<file path="src/rtl/program_sequencer_pkg.sv">
// Shared definitions for the program sequencer: default widths, reset PC,
// state encodings and the timeout counter width helper.
package program_sequencer_pkg;

   localparam int          ADDR_W_DEF   = 16;
   localparam int          INS_W_DEF    = 21;
   localparam logic [15:0] RESET_PC_DEF = 16'h0000;

   localparam logic [1:0] ST_IDLE  = 2'b00;
   localparam logic [1:0] ST_FETCH = 2'b01;
   localparam logic [1:0] ST_EXEC  = 2'b10;
   localparam logic [1:0] ST_HALT  = 2'b11;

   // Bits needed to hold values 0..limit (at least one bit).
   function automatic int cntWidth(input int limit);
      return (limit < 2) ? 1 : $clog2(limit + 1);
   endfunction

endpackage

</file>
<file path="src/rtl/program_sequencer_fetch_timeout_counter.sv">
// Counts consecutive un-acknowledged fetch cycles and flags the cycle in
// which the count would reach LIMIT. LIMIT = 0 disables expiry.
module program_sequencer_fetch_timeout_counter
   import program_sequencer_pkg::*;
#(
   parameter int LIMIT = 255
)(
   input  logic clk,
   input  logic rst_n,
   input  logic i_clear,
   input  logic i_count,
   output logic o_expired
);

   localparam int               CNT_W = cntWidth(LIMIT);
   localparam logic [CNT_W-1:0] LAST  = CNT_W'((LIMIT == 0) ? 0 : LIMIT - 1);

   logic [CNT_W-1:0] r_count;

   // Wait-cycle counter: cleared outside FETCH or on ack, saturates at all-ones.
   always_ff @(posedge clk or negedge rst_n) begin
      if (!rst_n) begin
         r_count <= '0;
      end else if (i_clear) begin
         r_count <= '0;
      end else if (i_count && (r_count != '1)) begin
         r_count <= r_count + CNT_W'(1);
      end
   end

   // Expiry fires on the wait cycle that brings the count up to LIMIT.
   assign o_expired = (LIMIT != 0) && i_count && (r_count == LAST);

endmodule

</file>
<file path="src/rtl/program_sequencer.sv">
// Program sequencer: owns PC and LR, fetches each instruction over a
// req/ack handshake, then spends one EXEC cycle applying decoder results.
module program_sequencer
   import program_sequencer_pkg::*;
#(
   parameter int                ADDR_W        = ADDR_W_DEF,
   parameter int                INS_W         = INS_W_DEF,
   parameter logic [ADDR_W-1:0] RESET_PC      = ADDR_W'(RESET_PC_DEF),
   parameter int                FETCH_TIMEOUT = 255
)(
   input  logic              clk,
   input  logic              rst_n,
   input  logic              run,
   input  logic              step,
   output logic              imem_req,
   output logic [ADDR_W-1:0] imem_addr,
   input  logic              imem_ack,
   input  logic [INS_W-1:0]  imem_data,
   output logic [INS_W-1:0]  INS,
   output logic [ADDR_W-1:0] INS_addr,
   input  logic              load_pc,
   input  logic              load_linkreg,
   input  logic              PC_source,
   input  logic [ADDR_W-1:0] new_pc,
   input  logic [ADDR_W-1:0] new_linkreg,
   output logic              exec_en,
   output logic [ADDR_W-1:0] pc,
   output logic [ADDR_W-1:0] linkreg,
   output logic [1:0]        state,
   output logic              bus_error
);

   logic [1:0]        r_state;
   logic [ADDR_W-1:0] r_pc;
   logic [ADDR_W-1:0] r_lr;
   logic [INS_W-1:0]  r_ins;
   logic [ADDR_W-1:0] r_insAddr;
   logic              r_busError;
   logic              r_stepPend;

   logic [1:0] w_nextState;
   logic       w_inFetch;
   logic       w_inExec;
   logic       w_expired;

   assign w_inFetch = (r_state == ST_FETCH);
   assign w_inExec  = (r_state == ST_EXEC);

   program_sequencer_fetch_timeout_counter #(
      .LIMIT (FETCH_TIMEOUT)
   ) u_timeout (
      .clk       (clk),
      .rst_n     (rst_n),
      .i_clear   (!w_inFetch || imem_ack),
      .i_count   (w_inFetch && !imem_ack),
      .o_expired (w_expired)
   );

   // Next-state selection; HALT is absorbing and only reset leaves it.
   always_comb begin
      w_nextState = r_state;
      case (r_state)
         ST_IDLE:  if (run || step) w_nextState = ST_FETCH;
         ST_FETCH: begin
            if (imem_ack)       w_nextState = ST_EXEC;
            else if (w_expired) w_nextState = ST_HALT;
         end
         ST_EXEC:  w_nextState = (run && !r_stepPend) ? ST_FETCH : ST_IDLE;
         default:  w_nextState = ST_HALT;
      endcase
   end

   // State register; reset abandons any outstanding fetch.
   always_ff @(posedge clk or negedge rst_n) begin
      if (!rst_n) r_state <= ST_IDLE;
      else        r_state <= w_nextState;
   end

   // One-shot single-step flag: armed by a step in IDLE while stopped, spent in EXEC.
   always_ff @(posedge clk or negedge rst_n) begin
      if (!rst_n)                                    r_stepPend <= 1'b0;
      else if ((r_state == ST_IDLE) && step && !run) r_stepPend <= 1'b1;
      else if (w_inExec)                             r_stepPend <= 1'b0;
   end

   // Capture the fetched word and its address so the decoder sees them stable.
   always_ff @(posedge clk or negedge rst_n) begin
      if (!rst_n) begin
         r_ins     <= '0;
         r_insAddr <= '0;
      end else if (w_inFetch && imem_ack) begin
         r_ins     <= imem_data;
         r_insAddr <= r_pc;
      end
   end

   // PC and LR update at the end of EXEC; a return uses the LR value from before this cycle.
   always_ff @(posedge clk or negedge rst_n) begin
      if (!rst_n) begin
         r_pc <= RESET_PC;
         r_lr <= '0;
      end else if (w_inExec) begin
         if (load_pc) r_pc <= PC_source ? r_lr : new_pc;
         else         r_pc <= r_pc + ADDR_W'(1);
         if (load_linkreg) r_lr <= new_linkreg;
      end
   end

   // Sticky bus error raised when a fetch waits too long for its ack.
   always_ff @(posedge clk or negedge rst_n) begin
      if (!rst_n)                     r_busError <= 1'b0;
      else if (w_inFetch && w_expired) r_busError <= 1'b1;
   end

   assign imem_req  = w_inFetch;
   assign imem_addr = r_pc;
   assign exec_en   = w_inExec;
   assign INS       = r_ins;
   assign INS_addr  = r_insAddr;
   assign pc        = r_pc;
   assign linkreg   = r_lr;
   assign state     = r_state;
   assign bus_error = r_busError;

endmodule

</file>
<file path="config.mk">
export PLATFORM = asap7
export DESIGN_NAME = program_sequencer
export DESIGN_NICKNAME = d
export VERILOG_FILES = /design/src/rtl/program_sequencer_pkg.sv /design/src/rtl/program_sequencer_fetch_timeout_counter.sv /design/src/rtl/program_sequencer.sv
export SDC_FILE = /design/constraint.sdc
export NUM_CORES = 1
export LEC_CHECK = 0
export BUFFER_PORTS_ARGS = -buffer_cell BUFx3_ASAP7_75t_R
export CELL_PAD_IN_SITES_DETAIL_PLACEMENT = 1
export CELL_PAD_IN_SITES_GLOBAL_PLACEMENT = 2
export CORE_UTILIZATION = 30
export CORNER = TC
export CTS_CLUSTER_SIZE = 30
export DETAILED_ROUTE_END_ITERATION = 8
export PLACE_DENSITY_LB_ADDON = 0.15
export SLEW_MARGIN = 30
export SYNTH_ARGS = -nofsm -noshare
export SYNTH_HDL_FRONTEND = slang
export SYNTH_SLANG_ARGS = --single-unit
export TNS_END_PERCENT = 5
</file>
<file path="constraint.sdc">
# times in ps, capacitances in fF
create_clock -name clk -period 280 [get_ports clk]
set_clock_uncertainty 20 [all_clocks]
set_input_delay 14 -clock clk [delete_from_list [all_inputs] [get_ports clk]]
set_output_delay 14 -clock clk [all_outputs]
set_load 5 [all_outputs]
</file>
# After elaboration in Yosys (flattened, before gate mapping)
# Index checks and enable logic that the tools add are counted.
[totals]
ff_bits = 81
in_bits = 61
[classes]
n_addsub = 2
n_eq_ne = 6
mux = 11
n_reduce_logical = 19
[op_table]
columns = ["cell", "count"]
rows = [
  ["$mux W16", 2],
  ["$add A16 B1 Y16 const B", 1],
  ["$mux W8", 2],
  ["$add A8 B1 Y8 const B", 1],
  ["$eq A8 B8 Y1 const B", 1],
  ["$logic_and A1 B1 Y1", 8],
  ["$ne A8 B8 Y1 const B", 1],
  ["$mux W2", 3],
  ["$pmux W2 S3", 1],
  ["$logic_not A1 Y1", 4],
  ["$reduce_and A2 Y1", 2],
  ["$reduce_bool A2 Y1", 2],
  ["$mux W1", 3],
  ["$ne A3 B2 Y1 const B", 1],
  ["$eq A2 B1 Y1 const B", 1],
  ["$eq A2 B2 Y1 const B", 1],
  ["$logic_not A2 Y1", 1],
  ["$logic_or A1 B1 Y1", 2],
  ["$ne A2 B2 Y1 const B", 1],
]

# Logic depth before layout (Yosys ltp)
# Gate-level depths: netlist of run 1.
[depth]
depth_word = 6
mapped_depth = 6
ltp_nobuf = 5

# Hierarchy
# From an unflattened synthesis of run 1, not the netlist that was laid out.
[unflattened]
cells_unflattened = 460
hier_area_um2 = 61.586
[by_module_without_submodules]
columns = ["mod", "instances", "cells_per_inst", "area_each_um2"]
rows = [
  ["program_sequencer", 1, 418, 55.360],
  ["program_sequencer_fetch_timeout_counter", 1, 42, 6.226],
]

# Worst setup path after synthesis of run 1
# Ideal clock, no wire load.
[synth_timing]
path_kind = "reg-to-reg"
startpoint = "register r_pc[1], in the netlist imem_addr[1]"
endpoint = "register r_pc[11], in the netlist imem_addr[11]"
setup_time_ps = 22.7
arrival_ps = 256.8
slack_ps = -19.5
stages_incl_launch_ff = 7
n_path_buf = 1
synth_period_minus_slack_ps = 299.5
cell_sequence = "DFFASRHQNx1 OR5x1 OR2x2 BUFx6f OR5x1 OAI21x1 AO32x1"
[synth_between]
elab_chain_cells = 2
[synth_rtl]
columns = ["element", "line", "source"]
rows = [
  ["from (decl)", "program_sequencer.sv:34", "logic [ADDR_W-1:0] r_pc;"],
  ["from (signal assigned)", "program_sequencer.sv:103", "if (load_pc) r_pc <= PC_source ? r_lr : new_pc;"],
  ["from (signal assigned)", "program_sequencer.sv:104", "else r_pc <= r_pc + ADDR_W'(1);"],
  ["$add A16 B1 Y16", "program_sequencer.sv:104", ""],
  ["$mux W16", "program_sequencer.sv:103", ""],
]
# No other way between the ends.
# A chain may end at the register's enable or synchronous reset.

# Final worst setup path of run 1
[layout_timing]
startpoint = "register r_pc[11], in the netlist imem_addr[11]"
endpoint = "register r_pc[15], in the netlist imem_addr[15]"
# Same word-level chain as after synthesis.

==> flow_summary_export.csv, run 1 <==
group,metric,value,unit
layout,layout-drive-gt1-share,0.509,
layout,n_antenna_cell,0,
timing,fmax,3.57,GHz
min_path,hold_end,"imem_addr[8]",
setup_path,max_stage_delay,64,ps
drt,post_drt_wl_per_cell,1.81,um
logic_synthesis,ys_top_cells_by_area,"DFFASRHQNx1 50%, AO21x1 8.6%, NOR2x1 6.7%",
placement,routabilityCongestion,0.544,
floorplanning,io_pins,151,
setup_path,worst_ep_required_time,307,ps
logic_synthesis,synth_top_area_cell,"DFFASRHQNx1",
timing,whs,3.75,ps
global_route,grt_pass1_wl,2700,um
global_route,globalRouteTotalUtil,0.0795,
cts,cts_max_level,3,
placement,io_buffer_count,150,
setup_path,arrival,307,ps
global_route,m2_usage,0.171,
setup_path,r2r_start,"imem_addr[11]",
logic_synthesis,synth_seq_cells,81,
logic_synthesis,synth_area_per_cell,0.136,um2
floorplanning,rows,52,
outcome,violations,"setup timing",
cts,tritoncts,"done",
timing,setup_ws,-0.442,ps
logic_synthesis,synth-seq-area-share,0.502,
setup_path,critical_path_class,"flop to flop",
global_route,grt_max_degree,76,
drt,drt_pre_antenna_iters,3,
timing,hold_viol_final,0,
timing,maxSlewViolCount,0,
setup_path,critPathBufInv,0,
power,vdd_ir_drop_max,2.90,mV
min_path,min_path_type,"primary input to flop",
floorplanning,core,199,um2
outcome,status,"finished, violations left",
drt,drtIter0Drc,65,
cts,cts_buffers,9,
setup_path,rr_endpoint,"imem_addr[15]",
global_route,grt_overflow,0,
cts,cts_sinks,81,
setup_path,r2r_slack,-0.4,ps
global_route,use_m3,0.160,
floorplanning,start_util,0.307,
timing,finalSetupViolCount,1,
layout,syn_to_final_growth,60.2,%
global_route,use_m4,0.0274,
placement,dpl.hpwl,1170,um
setup_path,cpLargestDelayFamily,"simple AND/OR/NAND/NOR gates",
global_route,top_usage_layer,"M2",
floorplanning,dieArea,265,um2
logic_synthesis,netlist_area,61.1,um2
placement,post_dp_cell_area,81.0,um2
layout,layout.nets,942,
logic_synthesis,synth.top_cell.area_share,0.502,
drt,vias_per_cell,5.66,
timing,setup_tns,-0.442,ps
setup_path,slowest_stage,"DFFASRHQNx1",
timing,max_slew_margin,0.625,
logic_synthesis,synthCells,450,
setup_path,crit_chain,"OR4x1 > OR5x1 > NOR2x1 > AO22x1 > AO32x1",
logic_synthesis,synth_cell_types,28,
logic_synthesis,yosys_warnings,1,
drt,wl,1790,um
run,cap_violations,0,
floorplanning,die_y,16.3,um
power,p_per_area,5900,mW/mm2
cts,clkLatencyLatePin,64,ps
floorplanning,dieWidth,16.3,um
setup_path,start_kind,"flop",
drt,dr_total_vias,5602,
timing,worst_pin_slew,120,ps
timing,post-route-period-util,1.00,
global_route,first_global_vias,5534,
setup_path,cp-end-kind,"flop",
setup_path,path_max_fanout,4,
layout,finalInstanceArea,97.9,um2
cts,clockBufferDepth,2,
power,leakage,96.4,nW
timing,period_needed,280,ps
setup_path,r2r_cells,5,
min_path,worstHoldStart,"new_pc[8]",
min_path,worstHoldPathCells,5,
cts,clockRootBuffer,"BUFx4",
cts,path_clk_slew,26,ps
drt,drcViolationCount,0,
drt,drt.antenna.violating_nets,0,
timing,rsz0062_at_grt,"yes",
[worst reg2reg max path: cells and delay by family, from the launching register on]
family | cells | stage delay (ps)
DFF | 1 | 64
AOI/OAI and AO/OA | 2 | 51
and+or+nand+nor | 3 | 128
[flip-flops by register name (all words and copies together), names as in the netlist]
signal	count
INS	21
INS_addr	16
bus_error	1
imem_addr	16
linkreg	16
r_stepPend	1
state	2
u_timeout.r_count	8
[cell type report]
class,instances,area [um2]
Timing Repair Buffer,379,31.2
Tap cell,104,3.03
Multi-Input combinational cell,248,24.1
Sequential cell,81,30.7
Fill cell,1494,101
Inverter,81,3.60
Clock inverter,3,0.262
Tie cell,81,3.54
Clock buffer,13,1.55
[cells by family (layout without fill, tap and decap cells)]
kind of cell	count (synthesis)	in the layout	synth area share
XOR/XNOR	1	1	0.00262
AO/OA/AOI/OAI	124	124	0.207
other	1	81	0.000716
AND/OR/NAND/NOR	123	123	0.181
flip-flops	81	81	0.502
buffers and inverters	120	476	0.107
[where the power goes]
part / switching (mW) / internal, mW / total, mW / leakage (nW)
Combinational: 0.0463 / 0.0562 / 0.103 / 79.7
Clock: 0.123 / 0.105 / 0.229 / 2.23
Sequential: 0.000567 / 0.246 / 0.246 / 14.5
Total: 0.170 / 0.407 / 0.578 / 96.4
[synthesized netlist by cell type, drive strengths merged]
cell type / instances
AOI221: 1
AO32: 8
BUF: 39
XOR2: 1
AOI21: 6
AND3: 5
OR3: 12
AO21: 60
OAI22: 2
NAND2: 28
OR4: 6
INV: 81
TIEHI: 1
AO221: 1
OA21: 25
OR5: 5
AND2: 16
OAI21: 9
DFFASRHQN: 81
NOR3: 1
NOR2: 47
OR2: 3
AO22: 3
OA211: 7
AOI22: 2
[per-stage QoR]
step / std cells / util / worst slack (ps) / power (mW)
finish: 990 / 0.491 / -0.442 / 0.578
floorplan: 530 / - / -11.2 / 0.286
detailed placement: 775 / 0.406 / -0.849 / 0.320
global route: 990 / 0.491 / -8.00 / 0.598
global placement: 775 / 0.406 / 5.23 / 0.320
CTS: 954 / 0.476 / -1.35 / 0.573
[layer usage]
| metal | vias to the layer above | wire length, um |
|---|---|---|
| M1 | 2216 | - |
| M2 | 3041 | 712 |
| M3 | 263 | 864 |
| M4 | 82 | 128 |
| M5 | 0 | 84 |
| M6 | 0 | 0 |
| M7 | - | 0 |
[cells in the final DEF, fill, tap and decap left out, types with 2 or more instances in the layout]
cell type | synthesis | final
BUFx2 | 35 | 196
BUFx3 | 3 | 177
DFFASRHQNx1 | 81 | 81
TIEHIx1 | 1 | 81
INVx1 | 80 | 78
AO21x1 | 60 | 60
NOR2x1 | 47 | 47
NAND2x1 | 28 | 28
OA21x2 | 25 | 25
AND2x2 | 16 | 16
OR3x1 | 12 | 12
OAI21x1 | 9 | 9
BUFx4 | 0 | 9
AO32x1 | 8 | 8
OA211x2 | 7 | 7
OR4x1 | 6 | 6
AOI21x1 | 6 | 6
OR5x1 | 5 | 5
AND3x1 | 5 | 4
BUFx6f | 1 | 4
AO22x1 | 3 | 3
INVx2 | 1 | 2
INVx3 | 0 | 2
AOI22x1 | 2 | 2
OAI22x1 | 2 | 2
OR2x2 | 3 | 2
BUFx8 | 0 | 2
[worst max-delay path by stage]
stage | cells past startpoint | to | slack (ps) | startpoint
floorplan | 6 | imem_addr[13] | -11 | imem_addr[0]
global placement | 5 | imem_addr[11] | 5 | imem_addr[3]
detailed placement | 5 | imem_addr[11] | -0.8 | imem_addr[3]
CTS | 4 | exec_en | -1 | state[1]
global route | 4 | exec_en | -8 | state[1]
finish | 5 | imem_addr[15] | -0.4 | imem_addr[11]
[timing repair]
action                                  4_1_cts  5_1_grt
setup buffers                                 3        0
hold buffers                                160       35
pin swaps                                     0        5
cloned                                        0        1
gates resized for setup                       2        5
hold endpoints to repair                    142       35
endpoints found under the setup margin        4       19
Power figures use the tool's default switching activity.
==> run 2, diff against run 1 <==
Settings changed: GPL_ROUTABILITY_DRIVEN from default to 0, SKIP_LAST_GASP from default to 1.
==> flow_summary_export.csv, run 2 (same netlist as run 1, synthesis figures left out) <==
group,metric,value,unit
setup_path,r2r_cells,5,
power,p_sw,171,uW
power,clkPwrFrac,0.396,
drt,wl,1790,um
floorplanning,rows,52,
power,vdd_ir_drop_max,2.89,mV
timing,fmax,3.57,GHz
min_path,min_path_type,"primary input to flop",
timing,worst_pin_slew,116,ps
setup_path,critPathBufInv,0,
layout,final_common_cell,"BUFx2",
cts,tritoncts,"done",
placement,dp_slack,-0.849,ps
cts,clockRootBuffer,"BUFx4",
setup_path,critPathLaunch,"imem_addr[11]",
drt,drt.antenna.violating_nets,0,
placement,dpl.hpwl,1170,um
power,sw_frac_of_total,0.295,
power,p_per_area,5910,mW/mm2
global_route,grt_max_degree,76,
layout,syn_to_final_growth,60.0,%
setup_path,slowest_stage,"DFFASRHQNx1",
setup_path,start_kind,"flop",
setup_path,max_stage_delay,64,ps
setup_path,arrival,307,ps
global_route,globalRouteTotalUtil,0.0795,
run,cap_violations,0,
timing,hold_viol_final,0,
global_route,first_global_vias,5534,
cts,clockBufferDepth,2,
cts,path_clk_slew,26,ps
global_route,grt_overflow,0,
power,cellInternalPower,407,uW
floorplanning,dieWidth,16.3,um
cts,cts_buffers,9,
setup_path,r2r_start,"imem_addr[11]",
drt,drtIter0Drc,48,
setup_path,critical_path_class,"flop to flop",
outcome,violations,"setup timing",
timing,setup_ws,-0.0227,ps
layout,layout-drive-gt1-share,0.508,
power,finalPower,578,uW
timing,period_needed,280,ps
global_route,grt_pass1_wl,2700,um
timing,max_slew_margin,0.637,
power,leakage,96.1,nW
floorplanning,die_y,16.3,um
power,p_comb_frac,0.178,
placement,io_buffer_count,150,
layout,layout_common_cells,"196 x BUFx2, 179 x BUFx3, 81 x DFFASRHQNx1, 81 x TIEHIx1, 79 x INVx1",
timing,rsz0062_at_grt,"yes",
cts,clkLatencyLatePin,64,ps
cts,cts_sinks,81,
drt,vias_per_cell,5.68,
drt,post_drt_wl_per_cell,1.81,um
setup_path,path_max_fanout,4,
layout,largest_register_ffs,21,
setup_path,cp-end-kind,"flop",
timing,maxSlewViolCount,0,
floorplanning,io_pins,151,
min_path,worstHoldPathCells,5,
setup_path,worst_ep_required_time,307,ps
drt,dr_total_vias,5627,
layout,final_util,0.490,
cts,cts_max_level,3,
setup_path,crit_chain,"OR4x1 > OR5x1 > NOR2x1 > AO22x1 > AO32x1",
layout,n_antenna_cell,0,
setup_path,worst-path-stages,5,
drt,drt_pre_antenna_iters,3,
timing,post-route-period-util,1.00,
floorplanning,core,199,um2
drt,drcViolationCount,0,
floorplanning,dieArea,265,um2
setup_path,cpLargestDelayFamily,"simple AND/OR/NAND/NOR gates",
min_path,worstHoldStart,"new_pc[8]",
power,seqPwrFrac,0.426,
timing,finalSetupViolCount,1,
layout,layout.nets,942,
floorplanning,start_util,0.307,
outcome,status,"finished, violations left",
-- run 2: cell types whose count changed in the layout (fill, tap and decap cells not counted) --
cell / before / now
BUFx6f: 4 / 3
BUFx4f: 1 / 0
INVx1: 78 / 79
INVx2: 2 / 1
BUFx3: 177 / 179
-- run 2: stage by stage --
step,TNS [ps],area (um2),instances,hold slack (ps)
after floorplan,-49.0,64.6,530,-27.2
after global placement,0,81.0,775,7.48
after detailed placement,-0.849,81.0,775,7.53
after CTS,-1.35,94.8,954,-6.98
after global routing,-41.7,97.8,990,1.10
final,-0.0227,97.8,990,3.84
-- run 2: layer usage --
metal  track usage  wire length, um
M2           0.171              710
M3           0.160              867
M4          0.0274              130
M5          0.0297               84
M6               0                0
M7               0                0
-- run 2: layout make-up --
| cell class | instances | area [um2] |
|---|---|---|
| sequential | 81 | 30.7 |
| fill | 1493 | 102 |
| tap | 104 | 3.03 |
| timing repair buffer | 379 | 31.1 |
| clock buffer | 13 | 1.55 |
| tie | 81 | 3.54 |
| clock inverter | 3 | 0.262 |
| inverter | 81 | 3.59 |
| multi-input combinational | 248 | 24.1 |
-- run 2: what timing repair did --
item                                    4_1_cts  5_1_grt
gates resized for setup                       2        2
endpoints found under the hold margin       142       35
setup buffers                                 3        0
hold buffers                                160       35
endpoints found under the setup margin        4       19
pin swaps                                     0        0
cloned                                        0        1
-- run 2: path summary, 6_finish.rpt --
path                       slack [ps]                    to
max in group asynchronous         199                INS[2]
setup / recovery                -0.02         imem_addr[15]
hold / removal                      4          imem_addr[8]
setup reg to reg                -0.02         imem_addr[15]
min in group asynchronous          11          INS_addr[11]
hold reg to reg                    47  u_timeout.r_count[6]
-- run 2: worst register-to-register path, delay by kind of cell (launching register included) --
kind | cells | stage delay, ps
DFF | 1 | 64
AOI/OAI and AO/OA | 2 | 51
and+or+nand+nor | 3 | 128
-- run 2: power by group through the flow --
stage	sequential (mW)	clock [mW]	combinational [mW]
after detailed placement	0.255	0	0.0656
final	0.246	0.229	0.103
after floorplan	0.255	0	0.0308
after global placement	0.255	0	0.0651
after CTS	0.246	0.234	0.0936
after global routing	0.246	0.243	0.108
==> run 3, diff against run 2 <==
Settings changed: MAX_ROUTING_LAYER from default to M5.
==> flow_summary_export.csv, run 3 (same netlist as run 1, synthesis figures left out) <==
group,metric,value,unit
setup_path,cpLargestDelayFamily,"simple AND/OR/NAND/NOR gates",
drt,drt.antenna.violating_nets,0,
placement,dp_slack,-0.808,ps
setup_path,slowest_stage,"DFFASRHQNx1",
floorplanning,rows,52,
timing,worst_pin_slew,119,ps
global_route,grt_max_degree,76,
setup_path,crit_chain,"OR5x1 > OR2x6 > OR4x1 > AO21x1 > AO32x1",
cts,clkLatencyLatePin,64,ps
timing,setup_ws,0.843,ps
timing,finalSetupViolCount,0,
placement,placed_cells,775,
cts,clockRootBuffer,"BUFx4",
cts,path_clk_slew,25,ps
min_path,min_path_type,"primary input to flop",
floorplanning,dieArea,265,um2
timing,post-route-period-util,0.997,
cts,tritoncts,"done",
timing,max_slew_margin,0.629,
setup_path,critPathBufInv,0,
global_route,globalRouteTotalUtil,0.105,
outcome,status,"completed",
power,vdd_ir_drop_max,2.49,mV
layout,largest_register_ffs,21,
layout,final_common_cell,"BUFx2",
layout,layout_common_cells,"193 x BUFx2, 184 x BUFx3, 81 x DFFASRHQNx1, 81 x TIEHIx1, 79 x INVx1",
floorplanning,core,199,um2
timing,fmax,3.58,GHz
layout,n_antenna_cell,0,
drt,drt_pre_antenna_iters,3,
drt,wl,1790,um
drt,vias_per_cell,5.67,
timing,period_needed,279,ps
placement,post_dp_cell_area,81.0,um2
floorplanning,die_y,16.3,um
layout,syn_to_final_growth,60.7,%
run,cap_violations,0,
cts,cts_sinks,81,
floorplanning,start_util,0.307,
global_route,first_global_vias,5541,
setup_path,path_max_fanout,9,
layout,fill_cells,1471,
placement,dpl.hpwl,1180,um
setup_path,critical_path_class,"flop to flop",
placement,io_buffer_count,150,
power,leakage,97.2,nW
layout,layout.nets,944,
setup_path,arrival,318,ps
drt,post_drt_wl_per_cell,1.80,um
setup_path,cp-end-kind,"flop",
cts,cts_buffers,9,
drt,dr_total_vias,5621,
setup_path,start_kind,"flop",
layout,layout.cells.non_filler,992,
drt,drtIter0Drc,73,
global_route,grt_overflow,0,
floorplanning,dieWidth,16.3,um
drt,drcViolationCount,0,
setup_path,worst_ep_required_time,319,ps
timing,setup_tns,0,ps
timing,rsz0062_at_grt,"yes",
layout,layout-drive-gt1-share,0.512,
setup_path,max_stage_delay,68,ps
floorplanning,io_pins,151,
timing,hold_viol_final,0,
power,p_per_area,5870,mW/mm2
cts,clockBufferDepth,2,
power,finalPower,577,uW
layout,finalInstanceArea,98.2,um2
timing,whs,3.91,ps
global_route,grt_pass1_wl,2730,um
layout,final_util,0.493,
timing,maxSlewViolCount,0,
cts,cts_max_level,3,
-- run 3: cell count changes in the layout (fill, tap and decap cells not counted) --
cell,previous run,this run
BUFx3,179,184
BUFx2,196,193
NOR2x1,47,45
NOR2x2,0,2
BUFx10,1,2
BUFx8,2,1
INVx3,2,3
INVx4,1,0
NAND2x1,28,27
NAND2x2,0,1
-- run 3: per-layer routing --
metal	GRT usage	share of wire	wire length, um	vias to the layer above
M2	0.178	0.39	705	3042
M6	-	0	0	0
M4	0.0223	0.072	128	82
M3	0.161	0.49	872	277
M7	-	0	0	-
M5	0.0318	0.047	84	0
M1	-	-	-	2220
-- run 3: final timing paths --
path | start | slack, ps | cells past startpoint | to
max reg2reg | imem_addr[1] | 0.8 | 5 | imem_addr[11]
max | imem_addr[1] | 0.8 | 5 | imem_addr[11]
min reg2reg | bus_error | 36 | 1 | bus_error
min | new_pc[3] | 4 | 6 | imem_addr[3]
min in group asynchronous | rst_n | 6 | 5 | linkreg[13]
max in group asynchronous | rst_n | 198 | 6 | INS[2]
-- run 3: area by class of cell --
class	count	area (um2)	share of cell area
Tap cell	104	3.03	0.0309
Sequential cell	81	30.7	0.313
Inverter	81	3.59	0.0365
Timing Repair Buffer	381	31.3	0.319
Multi-Input combinational cell	248	24.2	0.247
Clock buffer	13	1.57	0.0160
Tie cell	81	3.54	0.0361
Clock inverter	3	0.248	0.00252
-- run 3: worst reg2reg max path: cells and delay by family (launching register included) --
kind               cells  stage delay (ps)
DFF                    1               68
AOI/OAI and AO/OA      2               54
and+or+nand+nor        3              132
-- run 3: what timing repair did --
item	CTS	global route
setup buffers	3	5
cloned	0	1
resized for setup	2	5
hold buffers	160	32
hold endpoints to repair	142	32
pin swaps	0	6
endpoints found under the setup margin	4	47
-- run 3: power breakdown --
part	switching [mW]	internal (mW)
registers	0.000569	0.246
clock network	0.120	0.108
logic	0.0461	0.0558
